This design was run with modified .lib files in place of the original ASAP7 PDK's. Gate delays, capacitances and power were changed (see the excerpt below), so these are not the results of the original ASAP7. The PDK's .lef, .gds and wire RC files are unchanged.

===== config.mk =====
export PLATFORM = asap7
export DESIGN_NAME = mac_bank
export DESIGN_NICKNAME = d
export VERILOG_FILES = /design/src/rtl/mac_bank.sv
export SDC_FILE = /design/constraint.sdc
export NUM_CORES = 2
export LEC_CHECK = 0
export BC_NLDM_LIB_FILES = /design/modified/asap7sc7p5t_AO_RVT_FF_nldm_211120.lib /design/modified/asap7sc7p5t_INVBUF_RVT_FF_nldm_220122.lib /design/modified/asap7sc7p5t_OA_RVT_FF_nldm_211120.lib /design/modified/asap7sc7p5t_SIMPLE_RVT_FF_nldm_211120.lib /design/modified/asap7sc7p5t_SEQ_RVT_FF_nldm_220123.lib
export BUFFER_PORTS_ARGS = -buffer_cell BUFx2_ASAP7_75t_R
export CAP_MARGIN = 20
export CORE_AREA = 2 2 45.9 46.1
export CORNER = BC
export CTS_CLUSTER_DIAMETER = 40
export DETAILED_ROUTE_END_ITERATION = 8
export DIE_AREA = 0 0 47.9 48.1
export GPL_TIMING_DRIVEN = 0
export PLACE_DENSITY_LB_ADDON = 0.08
export SLEW_MARGIN = 30
export SYNTH_ARGS = -nofsm -noshare
export SYNTH_HDL_FRONTEND = slang
export SYNTH_SLANG_ARGS = --single-unit

===== constraint.sdc =====
# times in ps, capacitances in fF
create_clock -name clk -period 1610 [get_ports clk]
set_input_delay 322 -clock clk [delete_from_list [all_inputs] [get_ports clk]]
set_output_delay 322 -clock clk [all_outputs]
set_load 2 [all_outputs]

===== src/rtl/mac_bank.sv =====
// mac_bank: a bank of NUM_MACS signed multiply-accumulate lanes computing
// VEC_LEN-beat dot products in parallel. Stage 1 registers the lane products,
// stage 2 accumulates them and loads the output register on the last beat.
// A held result (out_valid && !out_ready) freezes both stages.

module mac_bank #(
    parameter int NUM_MACS = 8,
    parameter int DATA_W   = 8,
    parameter int WEIGHT_W = 8,
    parameter int ACC_W    = 24,
    parameter int VEC_LEN  = 16,
    parameter bit SATURATE = 1'b1
) (
    input  logic                         clk,
    input  logic                         reset,
    input  logic [NUM_MACS*DATA_W-1:0]   datas,
    input  logic [NUM_MACS*WEIGHT_W-1:0] weights,
    input  logic [NUM_MACS-1:0]          lane_en,
    input  logic                         in_valid,
    output logic                         in_ready,
    input  logic                         clear,
    output logic [NUM_MACS*ACC_W-1:0]    outs,
    output logic [NUM_MACS-1:0]          overflow,
    output logic                         out_valid,
    input  logic                         out_ready
);

    localparam int PROD_W = DATA_W + WEIGHT_W;
    localparam int CNT_W  = (VEC_LEN > 1) ? $clog2(VEC_LEN) : 1;
    localparam logic [CNT_W-1:0] LAST_BEAT = CNT_W'(VEC_LEN - 1);
    localparam logic [ACC_W-1:0] ACC_MAX   = {1'b0, {(ACC_W-1){1'b1}}};
    localparam logic [ACC_W-1:0] ACC_MIN   = {1'b1, {(ACC_W-1){1'b0}}};

    // Pipeline and output state
    logic [CNT_W-1:0]                   beat_cnt_q, beat_cnt_d;
    logic                               p_valid_q, p_valid_d;
    logic                               p_last_q, p_last_d;
    logic [NUM_MACS-1:0][PROD_W-1:0]    p_q, p_d;
    logic [NUM_MACS-1:0][ACC_W-1:0]     acc_q, acc_d;
    logic [NUM_MACS-1:0]                ovf_q, ovf_d;
    logic [NUM_MACS-1:0][ACC_W-1:0]     outs_q, outs_d;
    logic [NUM_MACS-1:0]                overflow_q, overflow_d;
    logic                               out_valid_q, out_valid_d;

    // Stage 2 lane arithmetic
    logic [NUM_MACS-1:0][ACC_W:0]       sum;
    logic [NUM_MACS-1:0]                range_err;
    logic [NUM_MACS-1:0][ACC_W-1:0]     lane_res;
    logic [NUM_MACS-1:0]                lane_ovf;

    logic stall;
    logic accept;

    // Signed product of one lane; operands are sign-extended to the full
    // product width so the multiply itself is exact.
    function automatic logic [PROD_W-1:0] mul_lane(input logic [DATA_W-1:0]   d,
                                                   input logic [WEIGHT_W-1:0] w);
        logic signed [PROD_W-1:0] de;
        logic signed [PROD_W-1:0] we;
        de = {{WEIGHT_W{d[DATA_W-1]}}, d};
        we = {{DATA_W{w[WEIGHT_W-1]}}, w};
        return de * we;
    endfunction

    assign stall     = out_valid_q && !out_ready;
    assign in_ready  = !stall && !clear && reset;
    assign accept    = in_valid && in_ready;
    assign outs      = outs_q;
    assign overflow  = overflow_q;
    assign out_valid = out_valid_q;

    // Per-lane accumulate with one guard bit; a guard/sign disagreement means
    // the sum left the accumulator range, which is clamped or wrapped.
    always_comb begin
        for (int i = 0; i < NUM_MACS; i++) begin
            sum[i] = {acc_q[i][ACC_W-1], acc_q[i]}
                   + {{(ACC_W+1-PROD_W){p_q[i][PROD_W-1]}}, p_q[i]};
            range_err[i] = sum[i][ACC_W] ^ sum[i][ACC_W-1];
            if (range_err[i] && SATURATE) begin
                lane_res[i] = sum[i][ACC_W] ? ACC_MIN : ACC_MAX;
            end else begin
                lane_res[i] = sum[i][ACC_W-1:0];
            end
        end
        lane_ovf = ovf_q | range_err;
    end

    // Next-state logic: output handshake, then clear, then the two pipeline
    // stages which advance together whenever no result is being held.
    always_comb begin
        beat_cnt_d  = beat_cnt_q;
        p_valid_d   = p_valid_q;
        p_last_d    = p_last_q;
        p_d         = p_q;
        acc_d       = acc_q;
        ovf_d       = ovf_q;
        outs_d      = outs_q;
        overflow_d  = overflow_q;
        out_valid_d = out_valid_q;

        if (out_valid_q && out_ready) begin
            out_valid_d = 1'b0;
        end

        if (clear) begin
            beat_cnt_d = '0;
            p_valid_d  = 1'b0;
            acc_d      = '0;
            ovf_d      = '0;
        end else if (!stall) begin
            p_valid_d = accept;
            if (accept) begin
                p_last_d = (beat_cnt_q == LAST_BEAT);
                for (int i = 0; i < NUM_MACS; i++) begin
                    p_d[i] = lane_en[i]
                           ? mul_lane(datas[i*DATA_W +: DATA_W], weights[i*WEIGHT_W +: WEIGHT_W])
                           : '0;
                end
                if (beat_cnt_q == LAST_BEAT) begin
                    beat_cnt_d = '0;
                end else begin
                    beat_cnt_d = beat_cnt_q + CNT_W'(1);
                end
            end

            if (p_valid_q) begin
                if (p_last_q) begin
                    outs_d      = lane_res;
                    overflow_d  = lane_ovf;
                    out_valid_d = 1'b1;
                    acc_d       = '0;
                    ovf_d       = '0;
                end else begin
                    acc_d = lane_res;
                    ovf_d = lane_ovf;
                end
            end
        end
    end

    // State registers, all cleared while reset is low.
    always_ff @(posedge clk or negedge reset) begin
        if (!reset) begin
            beat_cnt_q  <= '0;
            p_valid_q   <= 1'b0;
            p_last_q    <= 1'b0;
            p_q         <= '0;
            acc_q       <= '0;
            ovf_q       <= '0;
            outs_q      <= '0;
            overflow_q  <= '0;
            out_valid_q <= 1'b0;
        end else begin
            beat_cnt_q  <= beat_cnt_d;
            p_valid_q   <= p_valid_d;
            p_last_q    <= p_last_d;
            p_q         <= p_d;
            acc_q       <= acc_d;
            ovf_q       <= ovf_d;
            outs_q      <= outs_d;
            overflow_q  <= overflow_d;
            out_valid_q <= out_valid_d;
        end
    end

endmodule

===== asap7_excerpts/config.mk =====
# Excerpt of asap7/config.mk
# A value set with ?= is a default, which the design's own settings replace.
export DONT_USE_CELLS          = *x1p*_ASAP7* *xp*_ASAP7*
export DONT_USE_CELLS          += SDF* ICG*
export IO_PLACER_H             ?= M4
export IO_PLACER_V             ?= M5
export MIN_ROUTING_LAYER       ?= M2
export MIN_CLK_ROUTING_LAYER   ?= M4
export MAX_ROUTING_LAYER       ?= M7

===== asap7_excerpts/tech.lef =====
# Excerpt of asap7/lef/asap7_tech_1x_201209.lef
LAYER M2
  TYPE ROUTING ;
  DIRECTION HORIZONTAL ;
  WIDTH 0.018 ;
  PITCH 0.045 0.036 ;
END M2
LAYER M3
  TYPE ROUTING ;
  DIRECTION VERTICAL ;
  PITCH 0.036 ;
  WIDTH 0.018 ;
END M3
LAYER M4
  TYPE ROUTING ;
  DIRECTION HORIZONTAL ;
  PITCH 0.048 ;
  WIDTH 0.024 ;
END M4
LAYER M5
  TYPE ROUTING ;
  DIRECTION VERTICAL ;
  PITCH 0.048 ;
  WIDTH 0.024 ;
END M5
LAYER M6
  TYPE ROUTING ;
  DIRECTION HORIZONTAL ;
  PITCH 0.064 ;
  WIDTH 0.032 ;
END M6
LAYER M7
  TYPE ROUTING ;
  DIRECTION VERTICAL ;
  PITCH 0.064 ;
  WIDTH 0.032 ;
  TYPE ROUTING ;
  DIRECTION VERTICAL ;
END M7
# Excerpt of asap7/lef/asap7sc7p5t_28_R_1x_220121a.lef
SITE asap7sc7p5t
  CLASS CORE ;
  SIZE 0.054 BY 0.270 ;
END asap7sc7p5t

===== asap7_excerpts/setRC.tcl =====
# Excerpt of asap7/setRC.tcl
# kohm/um and fF/um, for estimates until the routed wires are extracted.
set_layer_rc -layer M2 -resistance 4.62311E-02 -capacitance 1.84542E-01
set_layer_rc -layer M3 -resistance 3.63251E-02 -capacitance 1.53955E-01
set_layer_rc -layer M4 -resistance 2.03083E-02 -capacitance 1.89434E-01
set_layer_rc -layer M5 -resistance 1.93005E-02 -capacitance 1.71593E-01
set_layer_rc -layer M6 -resistance 1.18619E-02 -capacitance 1.76146E-01
set_layer_rc -layer M7 -resistance 1.25311E-02 -capacitance 1.47030E-01
set_wire_rc -signal -resistance 3.23151E-02 -capacitance 1.73323E-01
set_wire_rc -clock -resistance 5.13971E-02 -capacitance 1.44549E-01

===== asap7_excerpts/modified/cells.lib =====
/* modified .lib (not the original values) */
/* An excerpt, not the whole library; the values are the modified ones that the flow read. Cells:
   for some kinds of gate, the type with the most total area after synthesis. It also covers part of
   the worst setup path after layout. Some of that path's arcs have their delay table, with only the
   index points near the path's slews and loads. The other tables are samples, cut to their first
   index points. Units and nominal conditions, the same in each file, are given once. Other cells,
   attributes and tables are omitted. */
/* /design/modified/asap7sc7p5t_AO_RVT_FF_nldm_211120.lib (modified) */
library (asap7sc7p5t_AO_RVT_FF_nldm_211120) {
  delay_model : table_lookup;
  capacitive_load_unit (1,ff);
  leakage_power_unit : "1pW";
  time_unit : "1ps";
  voltage_unit : "1V";
  input_threshold_pct_fall : 50;
  input_threshold_pct_rise : 50;
  nom_voltage : 0.77;
  output_threshold_pct_fall : 50;
  output_threshold_pct_rise : 50;
  slew_lower_threshold_pct_fall : 10;
  slew_lower_threshold_pct_rise : 10;
  slew_upper_threshold_pct_fall : 90;
  slew_upper_threshold_pct_rise : 90;
  lu_table_template (delay_template_7x7_x1) {
    variable_1 : input_net_transition;
    variable_2 : total_output_net_capacitance;
  }
  cell (AO21x1_ASAP7_75t_R) {
    area : 0.08748;
    leakage_power () {
      value : 91.0368;
    }
    pin (Y) {
      direction : output;
      function : "(A1 * A2) + (B)";
      timing () {
        related_pin : "A1";
        timing_sense : positive_unate;
        timing_type : combinational;
        cell_rise (delay_template_7x7_x1) {
          index_1 ("5, 10");
          index_2 ("0.72, 1.44");
          values ( \
            "15.0127, 17.7822", \
            "16.0817, 18.8557" \
          );
        }
      }
    }
    pin (A1) {
      direction : input;
      capacitance : 0.452606;
    }
    pin (A2) {
      direction : input;
      capacitance : 0.462946;
    }
    pin (B) {
      direction : input;
      capacitance : 0.463158;
    }
  }
}
/* /design/modified/asap7sc7p5t_INVBUF_RVT_FF_nldm_220122.lib (modified) */
library (asap7sc7p5t_INVBUF_RVT_FF_nldm_211120) {
  lu_table_template (delay_template_7x7_x1) {
    variable_1 : input_net_transition;
    variable_2 : total_output_net_capacitance;
  }
  cell (BUFx16f_ASAP7_75t_R) {
    area : 0.32076;
    pin (Y) {
      direction : output;
      function : "A";
      timing () {
        related_pin : "A";
        timing_sense : positive_unate;
        timing_type : combinational;
        cell_fall (delay_template_7x7_x1) {
          index_1 ("10, 20, 40, 80, 160, 320");
          index_2 ("46.08, 92.16");
          values ( \
            "25.364, 33.9719", \
            "28.7363, 37.3413", \
            "34.3443, 43.0143", \
            "42.2412, 51.0472", \
            "53.2928, 62.2879", \
            "69.0801, 78.5214" \
          );
        }
      }
    }
    pin (A) {
      direction : input;
      capacitance : 2.2858;
    }
  }
  cell (BUFx2_ASAP7_75t_R) {
    area : 0.0729;
    leakage_power () {
      value : 65.2339;
    }
    pin (Y) {
      direction : output;
      function : "A";
      timing () {
        related_pin : "A";
        timing_sense : positive_unate;
        timing_type : combinational;
        cell_fall (delay_template_7x7_x1) {
          index_1 ("5, 10, 20, 40, 80");
          index_2 ("1.44, 2.88, 5.76, 11.52");
          values ( \
            "14.0649, 16.3858, 20.3921, 27.6812", \
            "15.7847, 18.1074, 22.0829, 29.3698", \
            "19.0665, 21.3984, 25.3767, 32.6193", \
            "24.0588, 26.5265, 30.6405, 37.9782", \
            "31.0108, 33.6713, 37.8986, 45.4395" \
          );
        }
      }
    }
    pin (A) {
      direction : input;
      capacitance : 0.507797;
    }
  }
  cell (BUFx8_ASAP7_75t_R) {
    area : 0.17496;
    pin (Y) {
      direction : output;
      function : "A";
      timing () {
        related_pin : "A";
        timing_sense : positive_unate;
        timing_type : combinational;
        cell_fall (delay_template_7x7_x1) {
          index_1 ("5, 10");
          index_2 ("5.76, 11.52");
          values ( \
            "19.0108, 21.7537", \
            "20.7263, 23.4635" \
          );
        }
      }
    }
    pin (A) {
      direction : input;
      capacitance : 0.825619;
    }
  }
  cell (INVx1_ASAP7_75t_R) {
    area : 0.04374;
    leakage_power () {
      value : 20.8744;
    }
    pin (Y) {
      direction : output;
      function : "!A";
      timing () {
        related_pin : "A";
        timing_sense : negative_unate;
        timing_type : combinational;
        cell_rise (delay_template_7x7_x1) {
          index_1 ("5, 10");
          index_2 ("0.72, 1.44");
          values ( \
            "6.02323, 8.31348", \
            "7.73729, 10.2637" \
          );
        }
      }
    }
    pin (A) {
      direction : input;
      capacitance : 0.546973;
    }
  }
}
/* /design/modified/asap7sc7p5t_OA_RVT_FF_nldm_211120.lib (modified) */
library (asap7sc7p5t_OA_RVT_FF_nldm_211120) {
  lu_table_template (delay_template_7x7_x1) {
    variable_1 : input_net_transition;
    variable_2 : total_output_net_capacitance;
  }
  cell (OA21x2_ASAP7_75t_R) {
    area : 0.10206;
    leakage_power () {
      value : 75.7715;
    }
    pin (Y) {
      direction : output;
      function : "(A1 * B) + (A2 * B)";
      timing () {
        related_pin : "A1";
        timing_sense : positive_unate;
        timing_type : combinational;
        cell_rise (delay_template_7x7_x1) {
          index_1 ("5, 10, 20");
          index_2 ("1.44, 2.88, 5.76");
          values ( \
            "13.5709, 15.7666, 19.5278", \
            "14.839, 17.0352, 20.7934", \
            "17.2702, 19.4438, 23.1944" \
          );
        }
      }
    }
    pin (A1) {
      direction : input;
      capacitance : 0.439033;
    }
    pin (A2) {
      direction : input;
      capacitance : 0.460428;
    }
    pin (B) {
      direction : input;
      capacitance : 0.451788;
    }
  }
}
/* /design/modified/asap7sc7p5t_SIMPLE_RVT_FF_nldm_211120.lib (modified) */
library (asap7sc7p5t_SIMPLE_RVT_FF_nldm_250407) {
  lu_table_template (delay_template_7x7) {
    variable_1 : input_net_transition;
    variable_2 : total_output_net_capacitance;
  }
  power_lut_template (power_template_7x7) {
    variable_1 : input_transition_time;
    variable_2 : total_output_net_capacitance;
  }
  cell (AND2x2_ASAP7_75t_R) {
    area : 0.08748;
    cell_leakage_power : 69.456;
    leakage_power () {
      value : 69.456;
    }
    pin (Y) {
      direction : output;
      function : "(A * B)";
    }
    pin (A) {
      direction : input;
      capacitance : 0.475043;
    }
    pin (B) {
      direction : input;
      capacitance : 0.484689;
    }
  }
  cell (AND3x1_ASAP7_75t_R) {
    area : 0.08748;
    pin (Y) {
      direction : output;
      function : "(A * B * C)";
      timing () {
        related_pin : "B";
        timing_sense : positive_unate;
        timing_type : combinational;
        cell_fall (delay_template_7x7) {
          index_1 ("20, 40");
          index_2 ("0.72, 1.44");
          values ( \
            "11.9796, 13.5405", \
            "14.872, 16.4904" \
          );
        }
      }
    }
    pin (A) {
      direction : input;
      capacitance : 0.54879;
    }
    pin (B) {
      direction : input;
      capacitance : 0.514455;
    }
    pin (C) {
      direction : input;
      capacitance : 0.54215;
    }
  }
  cell (FAx1_ASAP7_75t_R) {
    area : 0.20412;
    cell_leakage_power : 119.253;
    leakage_power () {
      value : 119.253;
    }
    pin (CON) {
      direction : output;
      function : "(!A * !B) + (!A * !CI) + (!B * !CI)";
      timing () {
        related_pin : "A";
        timing_sense : negative_unate;
        timing_type : combinational;
        cell_rise (delay_template_7x7) {
          index_1 ("5, 10, 20");
          index_2 ("0.72, 1.44, 2.88");
          values ( \
            "13.7652, 17.4695, 24.7966", \
            "15.0924, 18.8091, 26.1581", \
            "17.5202, 21.2368, 28.6042" \
          );
        }
      }
      internal_power () {
        related_pin : "CI";
        rise_power (power_template_7x7) {
          index_1 ("5, 10");
          index_2 ("0.72, 1.44, 2.88");
          values ( \
            "0.817504, 0.823135, 0.827282", \
            "0.805474, 0.814303, 0.821928" \
          );
        }
      }
    }
    pin (SN) {
      direction : output;
      function : "(A * B * !CI) + (A * !B * CI) + (!A * B * CI) + (!A * !B * !CI)";
    }
    pin (A) {
      direction : input;
      capacitance : 1.87982;
    }
    pin (B) {
      direction : input;
      capacitance : 2.06262;
    }
    pin (CI) {
      direction : input;
      capacitance : 1.51919;
    }
  }
  cell (NAND2x1_ASAP7_75t_R) {
    area : 0.08748;
    cell_leakage_power : 72.2926;
    leakage_power () {
      value : 72.2926;
    }
    pin (Y) {
      direction : output;
      function : "(!A) + (!B)";
      timing () {
        related_pin : "A";
        timing_sense : negative_unate;
        timing_type : combinational;
        cell_rise (delay_template_7x7) {
          index_1 ("5, 10");
          index_2 ("0.72, 1.44, 2.88");
          values ( \
            "7.52229, 9.46448, 13.2398", \
            "9.11216, 11.066, 14.867" \
          );
        }
      }
    }
    pin (A) {
      direction : input;
      capacitance : 1.14372;
    }
    pin (B) {
      direction : input;
      capacitance : 1.14538;
    }
  }
  cell (NOR2x1_ASAP7_75t_R) {
    area : 0.08748;
    cell_leakage_power : 35.3221;
    leakage_power () {
      value : 35.3221;
    }
    pin (Y) {
      direction : output;
      function : "(!A * !B)";
      timing () {
        related_pin : "A";
        timing_sense : negative_unate;
        timing_type : combinational;
        cell_rise (delay_template_7x7) {
          index_1 ("5, 10, 20");
          index_2 ("0.72, 1.44");
          values ( \
            "9.40427, 12.0226", \
            "11.0935, 13.7954", \
            "13.2697, 16.4911" \
          );
        }
      }
    }
    pin (A) {
      direction : input;
      capacitance : 1.15481;
    }
    pin (B) {
      direction : input;
      capacitance : 1.17044;
    }
  }
  cell (OR2x2_ASAP7_75t_R) {
    area : 0.08748;
    cell_leakage_power : 119.615;
    leakage_power () {
      value : 119.615;
    }
    pin (Y) {
      direction : output;
      function : "(A) + (B)";
      timing () {
        related_pin : "A";
        timing_sense : positive_unate;
        timing_type : combinational;
        cell_rise (delay_template_7x7) {
          index_1 ("5, 10, 20");
          index_2 ("1.44, 2.88, 5.76");
          values ( \
            "12.9982, 15.1415, 18.9199", \
            "14.4184, 16.5562, 20.3416", \
            "17.0952, 19.2329, 23.0083" \
          );
        }
      }
    }
    pin (A) {
      direction : input;
      capacitance : 0.57986;
    }
    pin (B) {
      direction : input;
      capacitance : 0.577762;
    }
  }
  cell (TIEHIx1_ASAP7_75t_R) {
    area : 0.04374;
    cell_leakage_power : 0.864846;
    leakage_power () {
      value : 0.864846;
    }
    pin (H) {
      direction : output;
      function : "1";
    }
  }
  cell (XNOR2x2_ASAP7_75t_R) {
    area : 0.16038;
    cell_leakage_power : 151.278;
    leakage_power () {
      value : 151.278;
    }
    pin (Y) {
      direction : output;
      function : "(A * B) + (!A * !B)";
      timing () {
        related_pin : "A";
        timing_sense : non_unate;
        timing_type : combinational;
        cell_rise (delay_template_7x7) {
          index_1 ("5, 10");
          index_2 ("1.44, 2.88");
          values ( \
            "19.9059, 22.0826", \
            "21.0151, 23.197" \
          );
        }
      }
      internal_power () {
        related_pin : "B";
        rise_power (power_template_7x7) {
          index_1 ("5, 10, 20");
          index_2 ("1.44, 2.88, 5.76");
          values ( \
            "1.65283, 1.67891, 1.70105", \
            "1.63704, 1.66156, 1.68505", \
            "1.62746, 1.65248, 1.67619" \
          );
        }
      }
    }
    pin (A) {
      direction : input;
      capacitance : 0.85497;
    }
    pin (B) {
      direction : input;
      capacitance : 0.801329;
    }
  }
}
/* /design/modified/asap7sc7p5t_SEQ_RVT_FF_nldm_220123.lib (modified) */
library (asap7sc7p5t_SEQ_RVT_FF_nldm_220123) {
  lu_table_template (delay_template_7x7) {
    variable_1 : input_net_transition;
    variable_2 : total_output_net_capacitance;
  }
  power_lut_template (passive_power_template_7x1) {
    variable_1 : input_transition_time;
  }
  cell (DFFASRHQNx1_ASAP7_75t_R) {
    area : 0.37908;
    leakage_power () {
      value : 251.686;
    }
    pin (QN) {
      direction : output;
      function : "IQN";
      timing () {
        related_pin : "CLK";
        timing_sense : non_unate;
        timing_type : rising_edge;
        cell_rise (delay_template_7x7) {
          index_1 ("5, 10");
          index_2 ("0.72, 1.44, 2.88");
          values ( \
            "39.1605, 42.9043, 49.0837", \
            "40.7665, 44.5211, 50.7034" \
          );
        }
      }
    }
    pin (CLK) {
      direction : input;
      capacitance : 0.417616;
      internal_power () {
        when : "(!D * !RESETN * !SETN * !QN)";
        rise_power (passive_power_template_7x1) {
          index_1 ("5, 10, 20");
          values ( \
            "0.478335, 0.471414, 0.46471" \
          );
        }
      }
    }
    pin (D) {
      direction : input;
      capacitance : 0.517446;
    }
    pin (RESETN) {
      direction : input;
      capacitance : 0.666414;
    }
    pin (SETN) {
      direction : input;
      capacitance : 0.966502;
    }
    ff (IQN,IQNN) {
      clear : "!SETN";
      clocked_on : "CLK";
      next_state : "!D";
      preset : "!RESETN";
    }
  }
}

The following results are with the modified .lib, not the original.
Word level (Yosys, flattened, before mapping)
Index checks and enable logic that the tools add are counted.
- multiply operators: 8
- bitwise gates (word level): 11
- mux-type cells: 43
- reductions and logical operators: 14
- $add $sub $neg: 9
- equality and inequality tests: 2
- operators by type and width (kind ; count):
    2-to-1 mux 192 bit ; 4
    2-to-1 mux 24 bit ; 16
    adder 24 x 16 -> 25 bit ; 8
    multiplier 8 x 8 -> 16 bit ; 8
    2-to-1 mux 16 bit ; 8
    2-to-1 mux 8 bit ; 4
    2-to-1 mux 4 bit ; 4
    bitwise OR 8 bit ; 1
    bitwise XOR 1 bit ; 8
    2-to-1 mux 1 bit ; 7
    logical AND 1 bit ; 5
    adder 4 x 1 -> 4 bit (second input constant) ; 1
    == test 4 bit (second input constant) ; 1
    AND reduction 2 bit ; 2
    AND reduction 4 bit ; 1
    nonzero test 2 bit ; 2
    zero test 1 bit ; 3
    AND reduction 3 bit ; 1
    != test 2 bit (second input constant) ; 1
    inverter 1 bit ; 2
- bits in registers: 535
- input port bits: 141
- logic and storage cells: 117
- output and inout bits: 202

Logic depth before layout (Yosys ltp)
- depth in word-level cells: 9
- depth in mapped cells: 24
- gate-level depth less buffers: 22

Worst setup path before layout
No wires, ideal clock.
- kind: input -> register
- start: input weights[33]
- end: register p_q[79] (netlist bit)
- buffers on the path: 3
- path slack: 810.9 ps
- setup time: 5.2 ps
- arrival time: 793.9 ps
- stages on the path: 20
- required time: 1604.8 ps
- path through: BUFx2 > BUFx2 > NAND2x1 > XNOR2x2 > FAx1 > XOR2x2 > FAx1 > OR3x1 > FAx1 > FAx1 > MAJx2 > MAJx2 > MAJx2 > MAJx2 > MAJx2 > MAJx2 > MAJx2 > AO21x1 > AO32x1 > BUFx2
- cells in the longest elaborated chain, start to end: 2
- ends and longest elaborated chain (element ; line ; RTL):
    start, declared ; 17 ; input logic [NUM_MACS*WEIGHT_W-1:0] weights,
    multiplier 8 x 8 -> 16 bit ; 62 ; return de * we;
    2-to-1 mux 16 bit ; 116 ; ? mul_lane(datas[i*DATA_W +: DATA_W], weights[i*WEIGHT_W +: WEIGHT_W])
    end signal, assigned ; 157 ; p_q <= p_d;
    end, declared ; 38 ; logic [NUM_MACS-1:0][PROD_W-1:0] p_q, p_d;
No other way between the ends.
A chain may end at the register's enable or synchronous reset.

Worst setup path after layout
- start: input reset
- end: output in_ready
- cells in the longest elaborated chain, start to end: 1
- ends and longest elaborated chain (element ; line ; RTL):
    start, declared ; 15 ; input logic reset,
    logical AND 1 bit ; 66 ; assign in_ready = !stall && !clear && reset;
    end, declared ; 20 ; output logic in_ready,
No other way between the ends.

Use of the excerpt's cells after synthesis
- cells by type (cell ; count ; area (um^2)):
    DFFASRHQNx1 ; 535 ; 202.808
    FAx1 ; 410 ; 83.689
    XNOR2x2 ; 459 ; 73.614
    AND2x2 ; 528 ; 46.189
    INVx1 ; 890 ; 38.929
    BUFx2 ; 425 ; 30.982
    OA21x2 ; 302 ; 30.822
    NAND2x1 ; 339 ; 29.656
    AO21x1 ; 199 ; 17.409
    OR2x2 ; 160 ; 13.997
    AND3x1 ; 130 ; 11.372
    NOR2x1 ; 100 ; 8.748
    TIEHIx1 ; 1 ; 0.044
    types not in the excerpt (35) ; 1341 ; 177.614
    total ; 5819 ; 765.873

Slew, load and delay along the final worst setup path
Loads are pin plus wire capacitance. Wire resistance can move a delay away from a plain table lookup.
- kind: input -> output
- arrival at the input port: 322.0 ps
- arcs (cell ; timing arc ; transitions ; input wire delay (ps) ; input slew (ps) ; fanout ; output load (fF) ; cell delay (ps)):
    BUFx8 ; A->Y ; fall->fall ; 0.1 ; 0.4 ; 4 ; 5.26 ; 16.8
    BUFx16f ; A->Y ; fall->fall ; 1.4 ; 10.8 ; 91 ; 82.65 ; 19.0
    BUFx16f ; A->Y ; fall->fall ; 28.4 ; 99.4 ; 80 ; 73.26 ; 37.8
    BUFx16f ; A->Y ; fall->fall ; 36.8 ; 123.1 ; 82 ; 69.26 ; 40.9
    AND3x1 ; B->Y ; fall->fall ; 3.7 ; 22.5 ; 1 ; 0.62 ; 12.1
    BUFx2 ; A->Y ; fall->fall ; 0.0 ; 5.3 ; 4 ; 8.13 ; 21.3
    BUFx2 ; A->Y ; fall->fall ; 5.2 ; 31.0 ; 1 ; 2.42 ; 23.3
- arrival time: 569.0 ps
- required time: 1288.0 ps
- path slack: 719.0 ps

The following results are with the modified .lib, not the original.
==> impl_metrics.yaml <==
synth:
  yosys-top-cells-area: "DFFASRHQNx1, FAx1, XNOR2x2"
  synthXorXnorAreaFrac_pct: 13.8
  postSynthCellCount: 5819
  synthFlopType: "DFFASRHQNx1"
  ys_seq_area_share_pct: 26.5
  yosysWarnings: 1
  synth-adder-area-share_pct: 15.0
  synth_comb_area_leader: "simple AND/OR/NAND/NOR gates"
  netlist_area_um2: 766
  netlist.area_leader.share_pct: 26.5
  synth_top_cell_by_area: "DFFASRHQNx1"
  synthSimpleGateAreaFrac_pct: 18.1
  syn_avg_cell_area_um2: 0.132
  synthArstFlopShare_pct: 100
  synth_cell_types: 48
  synth_compound_area_share_pct: 17.3
  synth_seq_cells: 535
pwr:
  power.share.combinational_pct: 63.9
  swShare_pct: 34.3
  intPower_mw: 2.62
  ir_drop_uv: 1880
  power_leakage_nw: 483
  power_density_nw_per_um2: 4730
  power_frac_seq_pct: 24.1
  p_sw_mw: 1.37
  p_clk_share_pct: 12.0
final_layout:
  finalInstanceArea_um2: 842
  final_common_cell: "INVx1"
  nNetsFinal: 7215
  n_fill_cell: 10132
  antenna_cells: 0
  syn_to_final_growth_pct: 9.95
  drive_above_1_share_pct: 41.6
  final_cell_mix: "INVx1, BUFx2, DFFASRHQNx1, TIEHIx1, AND2x2"
worst_setup_path:
  criticalPathCategory: "input port to output port"
  worst-path-max-fanout: 91
  worstReg2RegStart: "acc_q[24]$_DFFE_PN0P_"
  required_ps: 1288
  crit_arrival_ps: 569
  start_kind: "input port"
  ff2ff_setup_slack_ps: 1020
  rr_worst_depth: 23
  end_kind: "output port"
  r2r-end: "acc_q[46]$_DFFE_PN0P_"
hold_path:
  hp-class: "flop to flop"
  whs_endpoint: "ovf_q[3]$_DFFE_PN0P_"
  min_from: "ovf_q[3]$_DFFE_PN0P_"
  whs_path_depth: 1
drt:
  drtAntennaViolNets: 0
  wl_mm: 20.9
  routedWlPerCell_um: 2.94
  drtIter0Drc: 1126
  viasPerCell: 7.71
  vias: 54695
  drc: 0
  dr.pass1.iters: 4
placed_design:
  dpl-instance-area_um2: 823
  place.gp.congestion: 0.583
  dp_hpwl_mm: 16.3
  io_buffers: 267
floorplanning:
  coreArea_um2: 1920
  row_count: 162
  die_h_um: 48.1
  io_pins: 343
  fp.dieW_um: 47.9
  die-area_um2: 2300
  initial_core_util_pct: 39.9
sta:
  hold_violations: 0
  finalSetupViolCount: 0
  fmax_mhz: 1120
  period_share_pct: 55.3
  min_period_ps: 891
  setup_tns_ps: 0
  slew_headroom_pct: 28.8
  slew_violations: 0
  rsz0062_at_grt: "false"
  fin_skew_ps: 10.9
  tightest_slew_ps: 228
clock_tree:
  cts_tree: "built"
  cts.hold.buffers_added: 0
  cts_max_path_buffers: 3
  numClockSinks: 535
  clk_pin_slew_ps: 11
  h-tree-depth: 2
  cts_root_buffer: "BUFx16f"
  cts_setup_buffers: 0
  cts_resized: 0
  numCtsBuffers: 35
  insertion_delay_ps: 76
grt:
  grt_pass1_wl_mm: 30.4
  grt_overflow_total: 0
  grt_max_degree: 94
  grt_use_total_pct: 10.6
  grt_pass1_vias: 48185
flow_run:
  maxCapViolCount: 0
status:
  status: "finished clean"
layout make-up:
class,instances,area [um^2],share of cell area [%]
Buffer,433,31.9,3.78
Clock buffer,44,16.3,1.93
Clock inverter,19,2.95,0.350
Inverter,892,39.0,4.64
Multi-Input combinational cell,3958,492,58.4
Sequential cell,535,203,24.1
Tap cell,406,11.8,1.41
Tie cell,535,23.4,2.78
Timing Repair Buffer,274,21.8,2.59
routing by layer:
layer  vias up  GRT usage, %  wire, um
M2       32678          26.1      8410
M6           0             0         0
M1       18999             -         -
M4         280          2.88      2020
M7           -             0         0
M3        2736          21.2     10000
M5           2          1.44       409
how the worst max path moves through the flow:
stage                     start                   to  slack [ps]  cells after the start
floorplan           weights[33]  p_q[79]$_DFFE_PN0P_         811                     20
global placement          reset             in_ready          56                      4
detailed placement        reset             in_ready         759                      7
CTS                       reset             in_ready         769                      7
global route              reset             in_ready         723                      7
finish                    reset             in_ready         719                      7
critical path: stages:
cell and delay [ps]:
BUFx8 17, BUFx16f 19, BUFx16f 38, BUFx16f 41, AND3x1 12, BUFx2 21, BUFx2 23
synth_stat cells (all sizes together), types with 13 or more instances:
master and instances:
INV 892, DFFASRHQN 535, AND2 528, XNOR2 465, BUF 433, FA 410, NAND2 339, OA21 302
MAJ 238, AO21 200, OAI22 193, XOR2 193, OR2 161, AND3 130, OR3 113, AND4 104
NOR2 100, OAI21 75, AOI21 73, OA211 54, AO221 47, AO32 45, OR4 36, OA22 34
AO22 15, AO211 14, AOI211 14, OR5 13
power groups by stage:
stage	combinational [mW]	sequential [mW]	clock, mW
final	2.54	0.959	0.480
after global routing	2.65	0.967	0.499
after CTS	2.56	0.959	0.484
after detailed placement	2.55	0.973	0
after global placement	2.54	0.989	0
after floorplan	2.23	0.949	0
sequential cells by signal, indices dropped and copies added, names as in the netlist:
name        flops
beat_cnt_q      4
ovf_q           8
outs          192
out_valid       1
overflow        8
acc_q         192
p_q           128
p_last_q        1
p_valid_q       1
kinds of logic (layout without fill, tap and decap cells):
| kind of cell | Yosys count | after routing |
|---|---|---|
| buffers and inverters | 1325 | 1662 |
| xor gates and xnor gates | 658 | 658 |
| and+or+nand+nor | 1546 | 1546 |
| DFF | 535 | 535 |
| AOI/OAI and AO/OA | 1106 | 1106 |
| other | 1 | 535 |
| adders and majority gates | 648 | 648 |
per-stage QoR:
stage / power, mW / util (%) / std cells / worst slack [ps] / hold WS [ps]
3_5_place_dp: 3.52 / 42.9 / 7033 / 759 / 36.2
4_1_cts: 4.00 / 43.9 / 7096 / 769 / 36.5
3_3_place_gp: 3.53 / 42.8 / 7026 / 56.3 / 35.7
2_1_floorplan: 3.18 / - / 6353 / 811 / 34.7
5_1_grt: 4.12 / 43.9 / 7096 / 723 / 37.4
6_report: 3.98 / 43.9 / 7096 / 719 / 36.4
Note: power is estimated with default switching activity, not from simulation.
